## src/rtl/axis_fifo_slice.sv

```systemverilog
// AXI4-Stream FIFO slice: DEPTH-entry circular buffer with TLAST/TUSER sideband,
// registered ready/valid, fill level, almost-full flag and synchronous flush.
module axis_fifo_slice #(
  parameter int DATA_WIDTH = 32,
  parameter int USER_WIDTH = 1,
  parameter int DEPTH      = 4,
  parameter int AF_THRESH  = DEPTH - 1
) (
  input  logic                         clk_i,
  input  logic                         arstn_i,
  input  logic                         flush_i,
  input  logic [DATA_WIDTH-1:0]        s_axis_tdata_i,
  input  logic [USER_WIDTH-1:0]        s_axis_tuser_i,
  input  logic                         s_axis_tlast_i,
  input  logic                         s_axis_tvalid_i,
  output logic                         s_axis_tready_o,
  output logic [DATA_WIDTH-1:0]        m_axis_tdata_o,
  output logic [USER_WIDTH-1:0]        m_axis_tuser_o,
  output logic                         m_axis_tlast_o,
  output logic                         m_axis_tvalid_o,
  input  logic                         m_axis_tready_i,
  output logic [$clog2(DEPTH+1)-1:0]   level_o,
  output logic                         almost_full_o
);

  localparam int PW = $clog2(DEPTH);
  localparam int LW = $clog2(DEPTH + 1);
  localparam logic [LW-1:0] DEPTH_L = LW'(DEPTH);
  localparam logic [LW-1:0] AF_L    = LW'(AF_THRESH);

  if (DEPTH < 2 || (DEPTH & (DEPTH - 1)) != 0) begin : g_bad_depth
    $error("axis_fifo_slice: DEPTH must be a power of 2 and >= 2");
  end
  if (AF_THRESH < 1 || AF_THRESH > DEPTH) begin : g_bad_thresh
    $error("axis_fifo_slice: AF_THRESH must be in 1..DEPTH");
  end

  logic [DATA_WIDTH-1:0] data_mem [DEPTH];
  logic [USER_WIDTH-1:0] user_mem [DEPTH];
  logic [DEPTH-1:0]      last_mem;
  logic [PW-1:0]         wr_ptr;
  logic [PW-1:0]         rd_ptr;
  logic [LW-1:0]         level_q;
  logic [LW-1:0]         level_next;
  logic                  push;
  logic                  pop;

  assign push = s_axis_tvalid_i & s_axis_tready_o;
  assign pop  = m_axis_tvalid_o & m_axis_tready_i;

  always_comb begin
    level_next = level_q;
    if (push && !pop) begin
      level_next = level_q + LW'(1);
    end else if (pop && !push) begin
      level_next = level_q - LW'(1);
    end
  end

  // Ready/valid/flags are all computed from level_next so they stay consistent with level_o.
  always_ff @(posedge clk_i or negedge arstn_i) begin
    if (!arstn_i) begin
      wr_ptr          <= '0;
      rd_ptr          <= '0;
      level_q         <= '0;
      s_axis_tready_o <= 1'b0;
      m_axis_tvalid_o <= 1'b0;
      almost_full_o   <= 1'b0;
    end else if (flush_i) begin
      wr_ptr          <= '0;
      rd_ptr          <= '0;
      level_q         <= '0;
      s_axis_tready_o <= 1'b0;
      m_axis_tvalid_o <= 1'b0;
      almost_full_o   <= 1'b0;
    end else begin
      if (push) begin
        wr_ptr <= wr_ptr + PW'(1);
      end
      if (pop) begin
        rd_ptr <= rd_ptr + PW'(1);
      end
      level_q         <= level_next;
      s_axis_tready_o <= (level_next < DEPTH_L);
      m_axis_tvalid_o <= (level_next != '0);
      almost_full_o   <= (level_next >= AF_L);
    end
  end

  always_ff @(posedge clk_i or negedge arstn_i) begin
    if (!arstn_i) begin
      for (int i = 0; i < DEPTH; i++) begin
        data_mem[i] <= '0;
        user_mem[i] <= '0;
      end
      last_mem <= '0;
    end else if (push && !flush_i) begin
      data_mem[wr_ptr] <= s_axis_tdata_i;
      user_mem[wr_ptr] <= s_axis_tuser_i;
      last_mem[wr_ptr] <= s_axis_tlast_i;
    end
  end

  assign m_axis_tdata_o = data_mem[rd_ptr];
  assign m_axis_tuser_o = user_mem[rd_ptr];
  assign m_axis_tlast_o = last_mem[rd_ptr];
  assign level_o        = level_q;

endmodule

```

## config.mk

```make
export PLATFORM = asap7
export DESIGN_NAME = axis_fifo_slice
export DESIGN_NICKNAME = d
export VERILOG_FILES = /design/src/rtl/axis_fifo_slice.sv
export SDC_FILE = /design/constraint.sdc
export NUM_CORES = 1
export LEC_CHECK = 0
export BUFFER_PORTS_ARGS = -buffer_cell BUFx2_ASAP7_75t_R
export CORE_UTILIZATION = 55
export CORNER = TC
export CTS_CLUSTER_SIZE = 14
export DETAILED_ROUTE_END_ITERATION = 8
export GPL_TIMING_DRIVEN = 0
export PLACE_DENSITY = 0.74
export SYNTH_ARGS = -nofsm -noshare
export SYNTH_HDL_FRONTEND = slang
export SYNTH_SLANG_ARGS = --single-unit
```

## constraint.sdc

```tcl
# times in ps, capacitances in fF
create_clock -name clk_i -period 455 [get_ports clk_i]
set_input_delay 0 -clock clk_i [delete_from_list [all_inputs] [get_ports clk_i]]
set_output_delay 0 -clock clk_i [all_outputs]
set_load 5 [all_outputs]
```

==> summary.md, run 1 <==
| Metric | Value |
|---|---|
| Max VDD drop | `3.59 mV` |
| Cell mode on critical path | `BUFx2` |
| Wire per inst | `2.00 um` |
| First-pass GRT wire length | `4140 um` |
| WP data arrival | `367 ps` |
| Crit-path slowest cell | `DFFASRHQNx1` |
| Slew Limit Fails | `0` |
| Core area | `198 sq um` |
| Outcome | `finished, final reports clean` |
| M3 Use GR | `26.2%` |
| Initial DRC count | `202` |
| Critical path class | `flip-flop to output pin` |
| TritonCTS clock tree | `done` |
| CP max FO | `10` |
| CP cell instances | `INVx1, BUFx2, OA211x2, AO21x1, BUFx2` |
| Tmin final | `367 ps` |
| Cells after Synth | `765` |
| Layout Nets | `1233` |
| Initial Util | `55.7%` |
| # diodes | `0` |
| Synth top area cells | `DFFASRHQNx1 (50%), AO21x1 (14%), NOR2x1 (13%)` |
| PD cells | `10600 nW/um^2` |
| Top cell type's share of synthesized area | `50.2%` |
| Critical Path Max Stage Delay | `88 ps` |
| Seq/Total Area, Yosys | `50.2%` |
| CTS root buffer | `BUFx4` |
| Req. time, crit path | `455 ps` |
| Post-route DRC | `0` |
| Yosys warning count | `1` |
| Area Overhead vs Synth | `31.3%` |
| Rel. slew slack | `59.6%` |
| Synthesized cell area | `110 sq um` |
| Final setup viols | `0` |
| Startpoint types | `flip-flop` |
| Full die area | `261 sq um` |
| Vias per std cell | `6.62` |
| ANT nets after route | `0` |
| H-tree depth | `4` |
| Num CTS Buffers | `17` |
| Max Cap Viol | `0` |
| Syn Area/Cell | `0.144 sq um` |
| Skew-Pair Late Insertion Delay | `85 ps` |
| Final Hold Vio Count | `0` |
| Count of cell types in the netlist | `30` |
| Vias | `8674` |
| DIE WIDTH | `16.2 um` |
| Area leader, netlist | `DFFASRHQNx1` |
| Row cnt | `52` |
| Share of cells above drive strength 1 | `36.0%` |
| Leak | `112 nW` |
| Largest net degree at the start of global routing | `62` |
| WP buf/inv | `3` |
| Setup Skew | `5.95 ps` |
| Clock buffer depth | `2` |
| Final RePlAce weighted congestion | `0.548` |
| Io pins | `79` |
| Crit share post-route | `80.7%` |
| M2 GRT Util | `30.1%` |
| Inst Count DP | `1093` |
| Worst slew pin tran | `129 ps` |
| CP top delay family | `buffers and inverters` |
| Remaining global-route overflow | `0` |
| Setup TNS Final | `0 ps` |
| Reg2reg end | `data_mem[103]` |
| Post-route insts no fill | `1311` |
| Clock slew at reported path FFs | `17 ps` |
| Reg2reg setup slack | `171 ps` |
| Port Buf Inserts | `77` |
| Min-delay worst type | `primary input to async pin` |
| Vias in the first global route | `8017` |
| Hpwl dp | `1650 um` |
| DRT Pass-1 Iters | `4` |
| Drt total wl | `2630 um` |
| GR Util M4 | `2.84%` |
| Filler cells | `1094` |
| CP Capture Type | `output pin` |
| Core Util, Final | `73.2%` |
| RSZ-0062 raised after global routing | `no` |
| Worst Reg-to-Reg Cells | `6` |
| CTS sink count | `146` |
| Yosys reg bits | `146` |
| Setup bufs post-CTS | `0` |
| Global Route Usage Sum | `12.6%` |
| Reg-to-Reg Start | `s_axis_tready_o` |
| FMAX | `2720 MHz` |
| Busiest grt layer | `M2` |
| Die Span Y | `16.2 um` |
[cell usage after synthesis, drive strengths merged]
cell type,number
AND2,4
OA211,37
OR3,5
AO21,204
AND4,2
NAND2,42
NOR2,168
INV,79
OAI21,2
DFFASRHQN,146
OA21,5
OR4,1
BUF,53
AOI21,2
AND3,5
AO32,1
AND5,2
NAND3,1
TIEHI,1
OR5,1
XNOR2,3
OR2,1
[tightest hold or removal path: stages]
cell and delay [ps]:
BUFx2 13, BUFx2 16, BUFx2 15, BUFx4 21
BUFx2 58
[kinds of logic (layout without fill, tap and decap cells)]
family	Yosys count	count (layout)	share of synthesized area, %
flops	146	146	50.2
compound gates	251	251	21.5
buf+inv	132	429	8.92
other cells	1	146	0.0397
simple gates	232	232	18.9
xor+xnor	3	3	0.437
[cell usage in the layout, fill, tap and decap left out, drive strengths merged, types with 5 or more instances in the layout]
master     count
NAND2         42
BUF          340
TIEHI        146
OA21           5
AO21         204
OR3            5
DFFASRHQN    146
AND3           5
NOR2         168
INV           89
OA211         37
[power by group]
part	total (mW)	internal (mW)	switching, mW	leakage (nW)
sequential	0.615	0.521	0.0940	27.4
combinational	0.568	0.297	0.271	77.9
clock	0.355	0.199	0.156	7.24
total	1.54	1.02	0.521	112
[layer usage]
metal | wire length, um | share of wire, % | up-vias
M6 | 0 | 0 | 0
M4 | 320 | 12 | 62
M5 | 60 | 2.3 | 0
M7 | 0 | 0 | -
M1 | - | - | 3201
M2 | 911 | 35 | 4743
M3 | 1330 | 51 | 668
[state kept, by name, indices dropped and copies added, names as in the netlist]
| register | flops |
|---|---|
| level_o | 3 |
| rd_ptr | 2 |
| data_mem | 128 |
| m_axis_tvalid_o | 1 |
| last_mem | 4 |
| s_axis_tready_o | 1 |
| user_mem | 4 |
| almost_full_o | 1 |
| wr_ptr | 2 |
[stage by stage]
stage | instance area, sq um | hold slack [ps] | power, mW | setup slack (ps)
finish | 145 | 0.423 | 1.54 | 87.8
global route | 145 | 0.373 | 1.58 | 80.7
CTS | 145 | 1.93 | 1.54 | 94.7
detailed placement | 126 | 15.1 | 1.13 | 185
global placement | 125 | 21.6 | 1.13 | 183
floorplan | 117 | -21.2 | 1.03 | 212
[worst max-delay path by stage]
stage	from	to	cells after the start
5_1_grt	rd_ptr[1]	m_axis_tdata_o[12]	5
2_1_floorplan	s_axis_tready_o	s_axis_tready_o	5
6_report	rd_ptr[1]	m_axis_tdata_o[29]	5
3_3_place_gp	rd_ptr[1]	m_axis_tdata_o[25]	5
3_5_place_dp	rd_ptr[1]	m_axis_tdata_o[25]	5
4_1_cts	rd_ptr[1]	m_axis_tdata_o[25]	5
[cell type report]
class / instances / area [sq um] / share of cell area [%]
Buffer: 53 / 6.30 / 4.35
Clock buffer: 22 / 4.20 / 2.90
Tie cell: 146 / 6.39 / 4.41
Tap cell: 104 / 3.03 / 2.09
Timing Repair Buffer: 265 / 20.1 / 13.9
Inverter: 79 / 3.53 / 2.44
Multi-Input combinational cell: 486 / 45.0 / 31.1
Sequential cell: 146 / 55.3 / 38.2
Clock inverter: 10 / 0.889 / 0.614
[what timing repair did]
action / CTS / global route
gates resized for setup: 0 / 0
hold buffers: 186 / 0
endpoints found under the hold margin: 231 / 0
No activity file was read; power rests on OpenSTA's default activity.
==> run 2: changes to the inputs <==
- CORE_UTILIZATION: 55 -> 54
- PLACE_DENSITY: 0.74 -> 0.76
- clock period: 455 -> 294 ps (I/O delays scaled with it)
==> summary.md, run 2 (synthesized netlist as in run 1, its figures left out) <==
| Metric | Value |
|---|---|
| Outcome | `finished, violations left` |
| Failing checks | `setup timing` |
| Commonest non-fill, non-tap cell in the layout | `BUFx2` |
| Reg2reg end | `data_mem[18]` |
| Clock slew at reported path FFs | `16 ps (about the same)` |
| Max VDD drop | `5.65 mV (+57%)` |
| Initial Util | `55.1% (-0.63 points)` |
| Share of cells above drive strength 1 | `36.7% (+0.71 points)` |
| Final RePlAce weighted congestion | `0.549 (+0.11%)` |
| Setup Skew | `6.70 ps (+0.758 ps)` |
| Drt total wl | `2730 um (+4.0%)` |
| Inst Count DP | `1094 (+0.091%)` |
| Net Sw Power | `0.823 mW (+58%)` |
| Overall power | `2.45 mW (+59%)` |
| Reg2reg setup slack | `10 ps (-162 ps)` |
| Sequential share of power | `38.9% (-1.1 points)` |
| TritonCTS clock tree | `done` |
| Max reg flops | `128 (unchanged)` |
| WP data arrival | `313 ps (-54 ps)` |
| Max Cap Viol | `0 (unchanged)` |
| Vias | `8706 (+0.37%)` |
| Io pins | `79 (unchanged)` |
| CTS root buffer | `BUFx4` |
| Hold EP | `data_mem[47]` |
| Initial DRC count | `206 (+2.0%)` |
| Port Buf Inserts | `77 (unchanged)` |
| Clk pwr share | `22.1% (-1.0 points)` |
| WL M4 | `372 um (+16%)` |
| Crit-path slowest cell | `DFFASRHQNx1` |
| Startpoint types | `flip-flop` |
| First-pass GRT wire length | `4080 um (-1.5%)` |
| CP top delay family | `buffers and inverters` |
| Hold Crit Start | `s_axis_tdata_i[15]` |
| Filler cells | `1012 (-7.5%)` |
| Core area | `200 sq um (+1.1%)` |
| CP Capture Type | `output pin` |
| Largest net degree at the start of global routing | `51 (-18%)` |
| Die Span Y | `16.3 um (+0.81%)` |
| Reg area | `55.3 sq um (unchanged)` |
| FMAX | `3200 MHz` |
| CP cell instances | `BUFx6f, BUFx12f, BUFx12f, OA211x2, AO21x1, BUFx3` |
| Cell mode on critical path | `BUFx12f` |
| Req. time, crit path | `294 ps (-161 ps)` |
| PD cells | `16400 nW/um^2 (+54%)` |
| M3 WL post-DR | `1380 um (+3.5%)` |
| Slew Limit Fails | `0 (unchanged)` |
| Vias in the first global route | `7983 (-0.42%)` |
| Skew-Pair Late Insertion Delay | `87 ps (+2 ps)` |
| Switching portion of total power | `33.6% (-0.24 points)` |
| Post-route DRC | `0 (unchanged)` |
| Leading cell types in the layout, fill and taps excluded | `BUFx2 (237), AO21x1 (176), NOR2x1 (168)` |
| WP buf/inv | `4 (+1)` |
| Setup ws final | `-18.9 ps (-107 ps)` |
| Hpwl dp | `1680 um (+1.4%)` |
| Layout Nets | `1245 (+0.97%)` |
| Global Route Usage Sum | `12.5% (-0.14 points)` |
| Full die area | `265 sq um (+1.6%)` |
| Cell depth of the worst hold path | `6` |
| Core Util, Final | `74.8% (+1.6 points)` |
| Placement Setup Slack | `22.9 ps (-163 ps)` |
| DIE WIDTH | `16.3 um (+0.81%)` |
| Row cnt | `52 (unchanged)` |
| Remaining global-route overflow | `0 (unchanged)` |
| Reg-to-Reg Start | `wr_ptr[0]` |
| RSZ-0062 raised after global routing | `yes` |
| Critical path class | `flip-flop to output pin` |
| Top reg by flops | `data_mem` |
| Vias per std cell | `6.58 (-0.54%)` |
| Wire per inst | `2.06 um (+3.1%)` |
| H-tree depth | `4 (unchanged)` |
| Critical Path Max Stage Delay | `69 ps (-19 ps)` |
| Area Overhead vs Synth | `35.8%` |
| CP max FO | `5 (-5)` |
| Num CTS Buffers | `17 (unchanged)` |
| Final Hold Vio Count | `0 (unchanged)` |
| Min-delay worst type | `primary input to flip-flop` |
| DRT Pass-1 Iters | `4 (unchanged)` |
| ANT nets after route | `0 (unchanged)` |
| Largest regs | `data_mem (128), last_mem (4), user_mem (4)` |
| Rel. slew slack | `67.7% (+8.1 points)` |
| Crit share post-route | `106%` |
| Multi-input logic area | `45.0 sq um (unchanged)` |
| # diodes | `0 (unchanged)` |
| Gate power share | `38.9% (+1.9 points)` |
| Worst Reg-to-Reg Cells | `7 (+1)` |
| CTS sink count | `146 (unchanged)` |
| Clock buffer depth | `2 (unchanged)` |
| Worst slew pin tran | `103 ps (-26.1 ps)` |
| Pint | `1.63 mW (+60%)` |
| Final setup viols | `34 (+34)` |
| Post-route insts no fill | `1323 (+0.92%)` |
| Tmin final | `313 ps` |
| M2 Wirelength | `898 um (-1.4%)` |
| Hold Slack | `4.66 ps (+4.24 ps)` |
| Leak | `125 nW (+11%)` |
run 2: cell count changes in the layout (fill, tap and decap cells not counted):
cell,delta
BUFx8,-1
BUFx16f,+1
INVx1,-1
BUFx3,+39
BUFx4f,+2
BUFx12f,+14
BUFx6f,+7
INVx4,-2
INVx2,+1
BUFx2,-50
INVx3,+1
INVx6,+1
run 2: what timing repair did:
item,CTS,global route
setup buffers,1,2
hold buffers,187,0
setup endpoints to repair,34,34
pin swaps,0,11
resized for setup,28,84
hold endpoints to repair,250,0
cloned,0,7
run 2: per-stage QoR:
stage	cell area, sq um	setup TNS [ps]
3_3_place_gp	125	0
4_1_cts	146	-616
6_report	150	-535
3_5_place_dp	126	0
5_1_grt	150	-851
2_1_floorplan	117	0
run 2: tightest hold or removal path, cell delays in order:
cell and delay (ps):
BUFx2 15, BUFx2 17, BUFx2 17, BUFx2 17, BUFx2 20, AO21x1 21
run 2: power by group through the flow:
stage	logic (mW)	registers [mW]	clock network, mW
floorplan	0.640	0.951	0
detailed placement	0.795	0.963	0
global placement	0.782	0.965	0
global route	0.992	0.963	0.562
CTS	0.884	0.952	0.542
finish	0.954	0.954	0.543
run 2: layout make-up:
class                      instances  area share (%)
sequential                       146            37.0
multi-input combinational        486            30.1
timing repair buffer             277            15.2
buffer                            53            5.75
tie                              146            4.27
clock buffer                      22            2.74
inverter                          79            2.37
tap                              104            2.03
clock inverter                    10           0.604
run 2: worst max path at each step:
| stage | depth (start not counted) | end | start |
|---|---|---|---|
| 3_3_place_gp | 5 | m_axis_tdata_o[25] | rd_ptr[1] |
| 3_5_place_dp | 5 | m_axis_tdata_o[13] | rd_ptr[1] |
| 2_1_floorplan | 5 | s_axis_tready_o | s_axis_tready_o |
| 6_report | 6 | m_axis_tdata_o[3] | rd_ptr[0] |
| 5_1_grt | 6 | m_axis_tdata_o[14] | rd_ptr[0] |
| 4_1_cts | 5 | m_axis_tlast_o | rd_ptr[0] |
run 2: routing by layer:
metal / part of all wire (%) / GRT usage (%) / vias up
M5: 2.9 / 3.29 / 0
M3: 51 / 25.8 / 676
M4: 14 / 3.47 / 80
M1: - / - / 3225
M2: 33 / 28.4 / 4725
M7: 0 / 0 / -
M6: 0 / 0 / 0
==> run 3: changes to the inputs <==
- CELL_PAD_IN_SITES_DETAIL_PLACEMENT: not set -> 0
- CELL_PAD_IN_SITES_GLOBAL_PLACEMENT: not set -> 1
- CORE_UTILIZATION: 54 -> 44
==> summary.md, run 3 (synthesized netlist as in run 1, its figures left out) <==
| Metric | Value |
|---|---|
| Failing checks | `setup timing` |
| Share of cells above drive strength 1 | `36.0% (-0.68 points)` |
| Skew-Pair Late Insertion Delay | `87 ps (about the same)` |
| Setup ws final | `-21.2 ps (-2.32 ps)` |
| Leak | `115 nW (-8.4%)` |
| FMAX | `3170 MHz (-0.73%)` |
| WP buf/inv | `3 (-1)` |
| CP max FO | `10 (+5)` |
| Vias | `8537 (-1.9%)` |
| CP Capture Type | `output pin` |
| TritonCTS clock tree | `done` |
| DIE WIDTH | `17.8 um (+9.5%)` |
| Full die area | `318 sq um (+20%)` |
| CTS sink count | `146 (unchanged)` |
| Core area | `247 sq um (+23%)` |
| Final RePlAce weighted congestion | `0.546 (-0.44%)` |
| Commonest non-fill, non-tap cell in the layout | `BUFx2` |
| Final Hold Vio Count | `0 (unchanged)` |
| Initial Util | `44.6% (-10 points)` |
| Cell mode on critical path | `BUFx6f` |
| ANT nets after route | `0 (unchanged)` |
| Rel. slew slack | `58.9% (-8.8 points)` |
| Drt total wl | `2730 um (about the same)` |
| Placement Setup Slack | `18.7 ps (-4.19 ps)` |
| # diodes | `0 (unchanged)` |
| Die Span Y | `17.8 um (+9.5%)` |
| Setup Skew | `8.65 ps (+1.94 ps)` |
| Clock buffer depth | `2 (unchanged)` |
| Overall power | `2.36 mW (-3.8%)` |
| CTS root buffer | `BUFx4` |
| Crit-path slowest cell | `DFFASRHQNx1` |
| Layout Nets | `1235 (-0.80%)` |
| Busiest grt layer | `M2` |
| M3 Use GR | `21.5% (-4.3 points)` |
| Worst slew pin tran | `132 ps (+28.3 ps)` |
| Min-delay worst type | `primary input to async pin` |
| M2 GRT Util | `25.9% (-2.6 points)` |
| Vias in the first global route | `7917 (-0.83%)` |
| Reg-to-Reg Start | `wr_ptr[0]` |
| CP cell instances | `BUFx6f, BUFx6f, NAND2x1, OA211x2, AO21x1, BUFx2` |
| Port Buf Inserts | `77 (unchanged)` |
| RSZ-0062 raised after global routing | `yes` |
| Final setup viols | `34 (unchanged)` |
| Req. time, crit path | `294 ps (about the same)` |
| Leading cell types in the layout, fill and taps excluded | `BUFx2 (270), AO21x1 (176), NOR2x1 (168)` |
| H-tree depth | `4 (unchanged)` |
| Post-route DRC | `0 (unchanged)` |
| Vias per std cell | `6.46 (-1.9%)` |
| Core Util, Final | `59.0% (-16 points)` |
| Startpoint types | `flip-flop` |
| Io pins | `79 (unchanged)` |
| Crit share post-route | `107% (+0.79 points)` |
| Tmin final | `315 ps (+2.32 ps)` |
| Wire per inst | `2.06 um (about the same)` |
| Num CTS Buffers | `17 (unchanged)` |
| Clock slew at reported path FFs | `16 ps (about the same)` |
| GR Util M4 | `2.13% (-1.3 points)` |
| Area Overhead vs Synth | `32.2%` |
| Row cnt | `58 (+12%)` |
| PD cells | `16200 nW/um^2 (-1.2%)` |
| Critical path class | `flip-flop to output pin` |
| Outcome | `finished, violations left` |
| CP top delay family | `buffers and inverters` |
| Hpwl dp | `1750 um (+4.1%)` |
| Max Cap Viol | `0 (unchanged)` |
| Post-route insts no fill | `1322 (-0.076%)` |
| Crit path from | `rd_ptr[0]` |
| Critical Path Max Stage Delay | `67 ps (about the same)` |
| First-pass GRT wire length | `4190 um (+2.8%)` |
| Global Route Usage Sum | `10.6% (-1.9 points)` |
| Initial DRC count | `157 (-24%)` |
| Inst Count DP | `1106 (+1.1%)` |
| Largest regs | `data_mem (128), last_mem (4), user_mem (4)` |
| Remaining global-route overflow | `0 (unchanged)` |
| WP data arrival | `315 ps (+2 ps)` |
| Top reg by flops | `data_mem` |
| Max reg flops | `128 (unchanged)` |
| Max VDD drop | `5.72 mV (+1.3%)` |
| DRT Pass-1 Iters | `4 (unchanged)` |
| Largest net degree at the start of global routing | `43 (-16%)` |
| Slew Limit Fails | `0 (unchanged)` |
| Hold Slack | `2.12 ps (-2.54 ps)` |
run 3: cell count changes in the layout (fill, tap and decap cells not counted):
cell     delta
INVx4       -2
BUFx2      +33
INVx5       -1
INVx6       -1
BUFx4f      +2
BUFx6f      -3
INVx3       +2
BUFx3      -29
BUFx12f    -14
run 3: tightest hold or removal path: stages:
cell and delay (ps):
BUFx2 13, BUFx2 16, BUFx2 15, BUFx4 21
BUFx2 56
run 3: per-stage QoR:
| step | instance area [sq um] | setup TNS [ps] |
|---|---|---|
| 3_5_place_dp | 127 | 0 |
| 3_3_place_gp | 126 | 0 |
| 6_report | 146 | -597 |
| 4_1_cts | 146 | -585 |
| 2_1_floorplan | 117 | 0 |
| 5_1_grt | 146 | -907 |
run 3: where the power goes:
| part | switching [mW] | internal (mW) |
|---|---|---|
| Sequential | 0.146 | 0.807 |
| Combinational | 0.417 | 0.466 |
| Clock | 0.229 | 0.292 |
| Total | 0.793 | 1.56 |
run 3: final timing paths:
path                       cells after the start           endpoint  slack (ps)
max                                            6  m_axis_tdata_o[9]         -21
min                                            5       data_mem[17]           2
max reg2reg                                    7       data_mem[19]           7
min reg2reg                                    2       data_mem[40]          72
max in group asynchronous                      8       data_mem[35]         117
min in group clk_i                             6          rd_ptr[0]           3
run 3: layout make-up:
| type | instances | area [sq um] |
|---|---|---|
| Buffer | 53 | 6.90 |
| Tie cell | 146 | 6.39 |
| Fill cell | 1466 | 101 |
| Multi-Input combinational cell | 486 | 45.0 |
| Tap cell | 116 | 3.38 |
| Inverter | 79 | 3.54 |
| Timing Repair Buffer | 267 | 20.5 |
| Clock buffer | 21 | 4.02 |
| Clock inverter | 8 | 0.656 |
| Sequential cell | 146 | 55.3 |
run 3: per-layer routing:
metal	wire length [um]	part of all wire, %
M2	1060	39
M6	0	0
M3	1360	50
M7	0	0
M5	63	2.3
M4	245	9.0
run 3: timing repair:
item | in CTS | in global routing
endpoints found under the hold margin | 212 | 0
setup buffers | 1 | 0
endpoints found under the setup margin | 34 | 34
hold buffers | 186 | 0
gates resized for setup | 28 | 2
